==> config.mk <==
export PLATFORM = asap7
export DESIGN_NAME = divider_unit_flat
export DESIGN_NICKNAME = d
export VERILOG_FILES = /design/src/rtl/rv32m_pkg.sv /design/src/rtl/divider_unit_if.sv /design/src/rtl/div_step.sv /design/src/rtl/divider_unit.sv /design/src/flat_wrapper.sv
export SDC_FILE = /design/constraint.sdc
export NUM_CORES = 1
export LEC_CHECK = 0
export BUFFER_PORTS_ARGS = -buffer_cell BUFx2_ASAP7_75t_R
export CAP_MARGIN = 30
export CORE_ASPECT_RATIO = 0.5
export CORE_UTILIZATION = 62
export CORNER = BC
export CTS_CLUSTER_DIAMETER = 10
export DETAILED_ROUTE_END_ITERATION = 10
export PLACE_DENSITY = 0.95
export SETUP_SLACK_MARGIN = 20.0
export SLEW_MARGIN = 20
export SYNTH_ARGS = -nofsm -noshare
export SYNTH_HDL_FRONTEND = slang
export SYNTH_SLANG_ARGS = --single-unit
==> constraint.sdc <==
# times in ps, capacitances in fF
create_clock -name clk -period 478 [get_ports clk]
set_input_delay 23.9 -clock clk [delete_from_list [all_inputs] [get_ports clk]]
set_output_delay 23.9 -clock clk [all_outputs]
set_load 0.5 [all_outputs]
==> src/rtl/rv32m_pkg.sv <==
// Shared RV32M definitions: divide op encoding, divider FSM states and
// the decoder constants that identify a multiply/divide instruction.
package rv32m_pkg;

  localparam logic [6:0] OPCODE_OP     = 7'b0110011;
  localparam logic [6:0] FUNCT7_MULDIV = 7'b0000001;

  typedef enum logic [1:0] {
    DIV  = 2'b00,
    DIVU = 2'b01,
    REM  = 2'b10,
    REMU = 2'b11
  } div_op_t;

  typedef enum logic [1:0] {
    IDLE = 2'b00,
    BUSY = 2'b01,
    DONE = 2'b10
  } div_state_t;

endpackage

==> src/rtl/divider_unit_if.sv <==
// Execute-stage divider bus: operands in, result plus stall/valid out.
interface divider_unit_if #(
  parameter int unsigned WIDTH = 32
);
  logic             start;
  logic [1:0]       op;
  logic [WIDTH-1:0] dividend;
  logic [WIDTH-1:0] divisor;
  logic [WIDTH-1:0] result;
  logic             result_valid;
  logic             div_stall;
  logic             busy;

  modport master (
    output start, op, dividend, divisor,
    input  result, result_valid, div_stall, busy
  );

  modport slave (
    input  start, op, dividend, divisor,
    output result, result_valid, div_stall, busy
  );
endinterface

==> src/rtl/div_step.sv <==
// One restoring-division iteration on a WIDTH+1 bit shifted remainder.
module div_step #(
  parameter int unsigned WIDTH = 32
) (
  input  logic [WIDTH-1:0] i_rem,
  input  logic [WIDTH-1:0] i_quo,
  input  logic [WIDTH-1:0] i_divisor,
  output logic [WIDTH-1:0] o_rem_next,
  output logic [WIDTH-1:0] o_quo_next
);
  logic [WIDTH:0] w_rem_sh;
  logic [WIDTH:0] w_diff;
  logic           w_ge;

  assign w_rem_sh = {i_rem, i_quo[WIDTH-1]};
  assign w_diff   = w_rem_sh - {1'b0, i_divisor};
  // rem < divisor on entry, so the borrow bit alone tells whether it fits
  assign w_ge     = ~w_diff[WIDTH];

  assign o_rem_next = w_ge ? w_diff[WIDTH-1:0] : w_rem_sh[WIDTH-1:0];
  assign o_quo_next = {i_quo[WIDTH-2:0], w_ge};
endmodule

==> src/rtl/divider_unit.sv <==
// Iterative RV32M divider (DIV/DIVU/REM/REMU) that stalls the front end
// while a divide is in flight and presents the result for one cycle.
module divider_unit
  import rv32m_pkg::*;
#(
  parameter int unsigned WIDTH = 32
) (
  input  logic           clk,
  input  logic           rst_n,
  divider_unit_if.slave  bus
);
  localparam int unsigned CNT_W   = $clog2(WIDTH) + 1;
  localparam logic [WIDTH-1:0] MIN_NEG = {1'b1, {(WIDTH-1){1'b0}}};

  div_state_t       r_state, w_state_next;
  div_op_t          w_op, r_op;
  logic             r_neg_q, r_neg_r;
  logic [WIDTH-1:0] r_rem, r_quo, r_div, r_result;
  logic [CNT_W-1:0] r_cnt;
  logic             r_result_valid, r_busy;
  logic             w_stall;

  logic             w_signed, w_is_rem, w_a_neg, w_b_neg;
  logic             w_div_zero, w_overflow, w_special;
  logic [WIDTH-1:0] w_a_abs, w_b_abs, w_special_res;
  logic [WIDTH-1:0] w_rem_next, w_quo_next, w_quo_fix, w_rem_fix, w_final;

  // Decode of the incoming instruction, only meaningful in IDLE with start
  assign w_op       = div_op_t'(bus.op);
  assign w_signed   = (w_op == DIV) || (w_op == REM);
  assign w_is_rem   = (w_op == REM) || (w_op == REMU);
  assign w_a_neg    = w_signed & bus.dividend[WIDTH-1];
  assign w_b_neg    = w_signed & bus.divisor[WIDTH-1];
  assign w_a_abs    = w_a_neg ? -bus.dividend : bus.dividend;
  assign w_b_abs    = w_b_neg ? -bus.divisor  : bus.divisor;
  assign w_div_zero = (bus.divisor == '0);
  assign w_overflow = w_signed && (bus.dividend == MIN_NEG) && (bus.divisor == '1);
  assign w_special  = w_div_zero | w_overflow;

  always_comb begin
    w_special_res = '0;
    if (w_div_zero)      w_special_res = w_is_rem ? bus.dividend : '1;
    else if (w_overflow) w_special_res = w_is_rem ? '0 : MIN_NEG;
  end

  div_step #(.WIDTH(WIDTH)) u_step (
    .i_rem      (r_rem),
    .i_quo      (r_quo),
    .i_divisor  (r_div),
    .o_rem_next (w_rem_next),
    .o_quo_next (w_quo_next)
  );

  assign w_quo_fix = r_neg_q ? -w_quo_next : w_quo_next;
  assign w_rem_fix = r_neg_r ? -w_rem_next : w_rem_next;
  assign w_final   = ((r_op == REM) || (r_op == REMU)) ? w_rem_fix : w_quo_fix;

  // State register
  always_ff @(posedge clk) begin
    if (!rst_n) r_state <= IDLE;
    else        r_state <= w_state_next;
  end

  // Next state and the combinational stall
  always_comb begin
    w_state_next = r_state;
    w_stall      = 1'b0;
    case (r_state)
      IDLE: begin
        if (bus.start) begin
          w_stall      = 1'b1;
          w_state_next = w_special ? DONE : BUSY;
        end
      end
      BUSY: begin
        w_stall = 1'b1;
        if (r_cnt == CNT_W'(1)) w_state_next = DONE;
      end
      DONE:    w_state_next = IDLE;
      default: w_state_next = IDLE;
    endcase
  end

  // Operand capture, iteration and result registers
  always_ff @(posedge clk) begin
    if (!rst_n) begin
      r_op           <= DIV;
      r_neg_q        <= 1'b0;
      r_neg_r        <= 1'b0;
      r_rem          <= '0;
      r_quo          <= '0;
      r_div          <= '0;
      r_cnt          <= '0;
      r_result       <= '0;
      r_result_valid <= 1'b0;
      r_busy         <= 1'b0;
    end else begin
      r_result_valid <= (w_state_next == DONE);
      r_busy         <= (w_state_next != IDLE);
      case (r_state)
        IDLE: begin
          if (bus.start) begin
            r_op    <= w_op;
            r_neg_q <= w_a_neg ^ w_b_neg;
            r_neg_r <= w_a_neg;
            r_rem   <= '0;
            r_quo   <= w_a_abs;
            r_div   <= w_b_abs;
            r_cnt   <= w_special ? '0 : CNT_W'(WIDTH);
            if (w_special) r_result <= w_special_res;
          end
        end
        BUSY: begin
          r_rem <= w_rem_next;
          r_quo <= w_quo_next;
          r_cnt <= r_cnt - CNT_W'(1);
          if (r_cnt == CNT_W'(1)) r_result <= w_final;
        end
        default: ;
      endcase
    end
  end

  assign bus.div_stall    = rst_n & w_stall;
  assign bus.result       = r_result;
  assign bus.result_valid = r_result_valid;
  assign bus.busy         = r_busy;
endmodule

==> src/flat_wrapper.sv <==
// flat-port wrapper written by rule: the top's interface ports become plain ports
module divider_unit_flat import rv32m_pkg::*;
#(
  parameter int unsigned WIDTH = 32
)
  (clk, rst_n, bus_start, bus_op, bus_dividend, bus_divisor, bus_result, bus_result_valid, bus_div_stall, bus_busy);
  divider_unit_if #(.WIDTH(WIDTH)) bus_i ();
  input  logic clk;
  input  logic rst_n;
  input wire logic [$bits(bus_i.start)-1:0] bus_start;
  input wire logic [$bits(bus_i.op)-1:0] bus_op;
  input wire logic [$bits(bus_i.dividend)-1:0] bus_dividend;
  input wire logic [$bits(bus_i.divisor)-1:0] bus_divisor;
  output wire logic [$bits(bus_i.result)-1:0] bus_result;
  output wire logic [$bits(bus_i.result_valid)-1:0] bus_result_valid;
  output wire logic [$bits(bus_i.div_stall)-1:0] bus_div_stall;
  output wire logic [$bits(bus_i.busy)-1:0] bus_busy;
  assign bus_i.start = bus_start;
  assign bus_i.op = bus_op;
  assign bus_i.dividend = bus_dividend;
  assign bus_i.divisor = bus_divisor;
  assign bus_result = bus_i.result;
  assign bus_result_valid = bus_i.result_valid;
  assign bus_div_stall = bus_i.div_stall;
  assign bus_busy = bus_i.busy;
  divider_unit #(.WIDTH(WIDTH)) u_core (.clk(clk), .rst_n(rst_n), .bus(bus_i));
endmodule
==> results.ini <==
[status]
status=complete, but fails checks
violations=negative hold slack

[finish]
area_growth_pct=6.55
drive_gt1_share_pct=44.2
final_cell_area_um2=211
num-nets-final=1777
fillers=1460
stdcell_count=1836
multi_input_area_um2=144
diodes=0
mostFrequentLayoutCell=AO21x1
ff_latch_area_um2=40.8
layout_common_cells=AO21x1 (164), DFFHQNx1 (140), AND2x2 (131)

[yosys]
synth_ff_type=DFFHQNx1
async_flop_share_pct=0
avgSynthCellArea_um2=0.118
ys_seq_area_share_pct=20.6
yosys_warnings=1
synth-seq-cells=140
synth_fp_nets=1745
yosys.area.top_type_share_pct=20.6
synth_area_leader_cell=DFFHQNx1
synth_area_leaders=DFFHQNx1 (21%), XNOR2x2 (8.8%), AO21x1 (7.2%), OA21x2 (6.3%), AND2x2 (5.8%)
synth_area_um2=198
syn_inst=1675
synth_cell_types=45

[clock_network]
cts_root_buf=BUFx8
clock_sinks=140
cts_tree=built
cts_max_path_buffers=2
cts-buffers-inserted=17
post-cts-setup-buffers=0
clk_latency_ps=65
clk_pin_slew_ps=10
htreeDepth=4

[placed_design]
portBuffers=103
dpl.cell_count=1796
post-dp-hpwl_mm=3.62
place_ws_ps=15.9
placed_cell_area_um2=203
gp_congestion=0.617

[min_path]
worst_hold_startpoint=bus_divisor[24]
hold_end=u_core.r_div[24]
hold_depth=3
hold_class=input port to register

[floorplan]
die_w_um=27.3
floorplan.initialDensity_pct=63.3
die_area_um2=400
core_area_um2=313
rows=46
die_h_um=14.6
boundaryPins=104

[grt]
grt_overflow=0
grt_pass1_vias=14200
grt_pass1_wl_mm=7.42
grt_max_degree=78
grt_use_total_pct=14.6

[power]
switching_power_mw=1.06
peakVddDrop_mv=6.19
power.density_nw_per_um2=13000
internal_power_mw=1.68
swShare_pct=38.7
pwr-share-clk_pct=25.2
power.leakage_nw=157
p_comb_share_pct=54.8
p_seq_share_pct=20.0

[worst_setup_path]
critical_path_peak_fanout=27
start_kind=register
r2r-start=u_core.r_div[0]
cp.arrival_ps=497
critPathMaxStageDelay_ps=41
crit_type=register to register
critical_path.cell_chain=INVx1, AND2x2, FAx1, MAJx2, MAJx2, AO21x1, NAND3x1, AOI21x1, OR3x1, BUFx6f, NAND2x1, OA21x2, AND4x1, AO31x2, XNOR2x2, AO21x1, AOI221x1
rrSetupSlack_ps=26
cp_slowest_cell=DFFHQNx1
worst_r2r_endpoint=u_core.bus.result[15]
crit_path_end_kind=register
crit_required_ps=523
r2r_cells=17

[sta]
tightest_slew_ps=218
grt_setup_unrepaired=yes
finalClockSkew_ps=8.69
finalSetupViolCount=0
whs_ps=-0.442
hold_violations=1
slew_violations=0
setup_slack_ps=26.1
relSlewSlack_pct=31.7
fmax_mhz=2210
fin_crit_sh_pct=94.5
tns_ps=0
period_minus_slack_ps=452

[routing]
vias=16300
avgViaCountPerCell=8.89
wirelength_mm=4.86
drt_pass1_iterations=4
drt_iter0_markers=465
ant_nets=0
wl_per_cell_um=2.64
drc=0

[run]
cap_violations=0

-- worst max-delay path by stage --
| stage | cells past startpoint | end | slack (ps) | startpoint |
|---|---|---|---|---|
| floorplan | 18 | u_core.bus.result[29] | 46 | u_core.r_div[0] |
| global placement | 15 | u_core.bus.result[27] | 22 | bus_dividend[0] |
| detailed placement | 15 | u_core.bus.result[27] | 16 | bus_dividend[0] |
| CTS | 17 | u_core.bus.result[22] | 24 | u_core.r_div[0] |
| global route | 17 | u_core.bus.result[15] | 20 | u_core.r_div[0] |
| finish | 17 | u_core.bus.result[15] | 26 | u_core.r_div[0] |
-- state kept, by name, summed over array words and instances, names as in the netlist --
| signal | flops |
|---|---|
| u_core.r_cnt | 6 |
| u_core.r_rem | 32 |
| u_core.r_div | 32 |
| u_core.r_quo | 32 |
| u_core.r_state | 2 |
| u_core.r_neg_q | 1 |
| u_core.r_op | 1 |
| u_core.r_neg_r | 1 |
| u_core.bus.busy | 1 |
| u_core.bus.result | 32 |
-- Yosys cell counts, drive strengths merged, types with 23 or more instances --
master	instances
AO21	165
NAND2	89
AND4	39
XOR2	56
AND2	133
OA211	89
DFFHQN	140
AND3	89
INV	118
OAI21	23
OR3	98
OA21	123
XNOR2	109
OR2	33
NOR2	48
BUF	121
OAI22	32
-- kinds of logic after synthesis --
logic type | count (synthesis) | share of synthesized area, %
buffers and inverters | 239 | 7.13
AOI/OAI and AO/OA | 531 | 30.5
xor gates and xnor gates | 165 | 13.3
DFF | 140 | 20.6
and+or+nand+nor | 584 | 27.3
adders and majority gates | 16 | 1.10
-- layer usage --
layer,wire [um],track usage [%],part of all wire [%],vias to the layer above
M6,0,0,0,0
M2,1600,33.7,33,8553
M7,0,0,0,-
M1,-,-,-,6025
M4,808,5.10,17,174
M5,169,3.70,3.5,0
M3,2280,28.6,47,1568
-- metrics by stage --
stage          util [%]  power [mW]
3_3_place_gp       64.7        2.02
5_1_grt            67.5        2.80
6_report           67.5        2.75
3_5_place_dp       64.7        2.03
2_1_floorplan         -        1.89
4_1_cts            67.4        2.71
-- area by class of cell --
type	instances	share of cell area, %
multi-input combinational	1296	67.9
inverter	118	2.44
sequential	140	19.3
clock buffer	21	3.34
timing repair buffer	134	4.86
clock inverter	11	0.517
tap	116	1.60
-- worst max-delay path: cells and delay by family, from the launching register on --
family	cells	cell delay (ps)
AOI/OAI and AO/OA	6	121
xor gates and xnor gates	1	29
adders and majority gates	3	68
buffers and inverters	2	40
DFF	1	41
and+or+nand+nor	5	130
-- what timing repair did --
action | in CTS | in global routing
endpoints found under the setup margin | 0 | 6
gates resized for setup | 0 | 3
endpoints found under the hold margin | 5 | 3
hold buffers | 5 | 3
-- power by group through the flow --
stage          registers [mW]  logic [mW]  clock network, mW
3_3_place_gp            0.560        1.46                  0
2_1_floorplan           0.539        1.35                  0
4_1_cts                 0.549        1.48              0.688
5_1_grt                 0.552        1.55              0.705
3_5_place_dp            0.560        1.47                  0
6_report                0.550        1.51              0.692
Power figures use the tool's default switching activity.
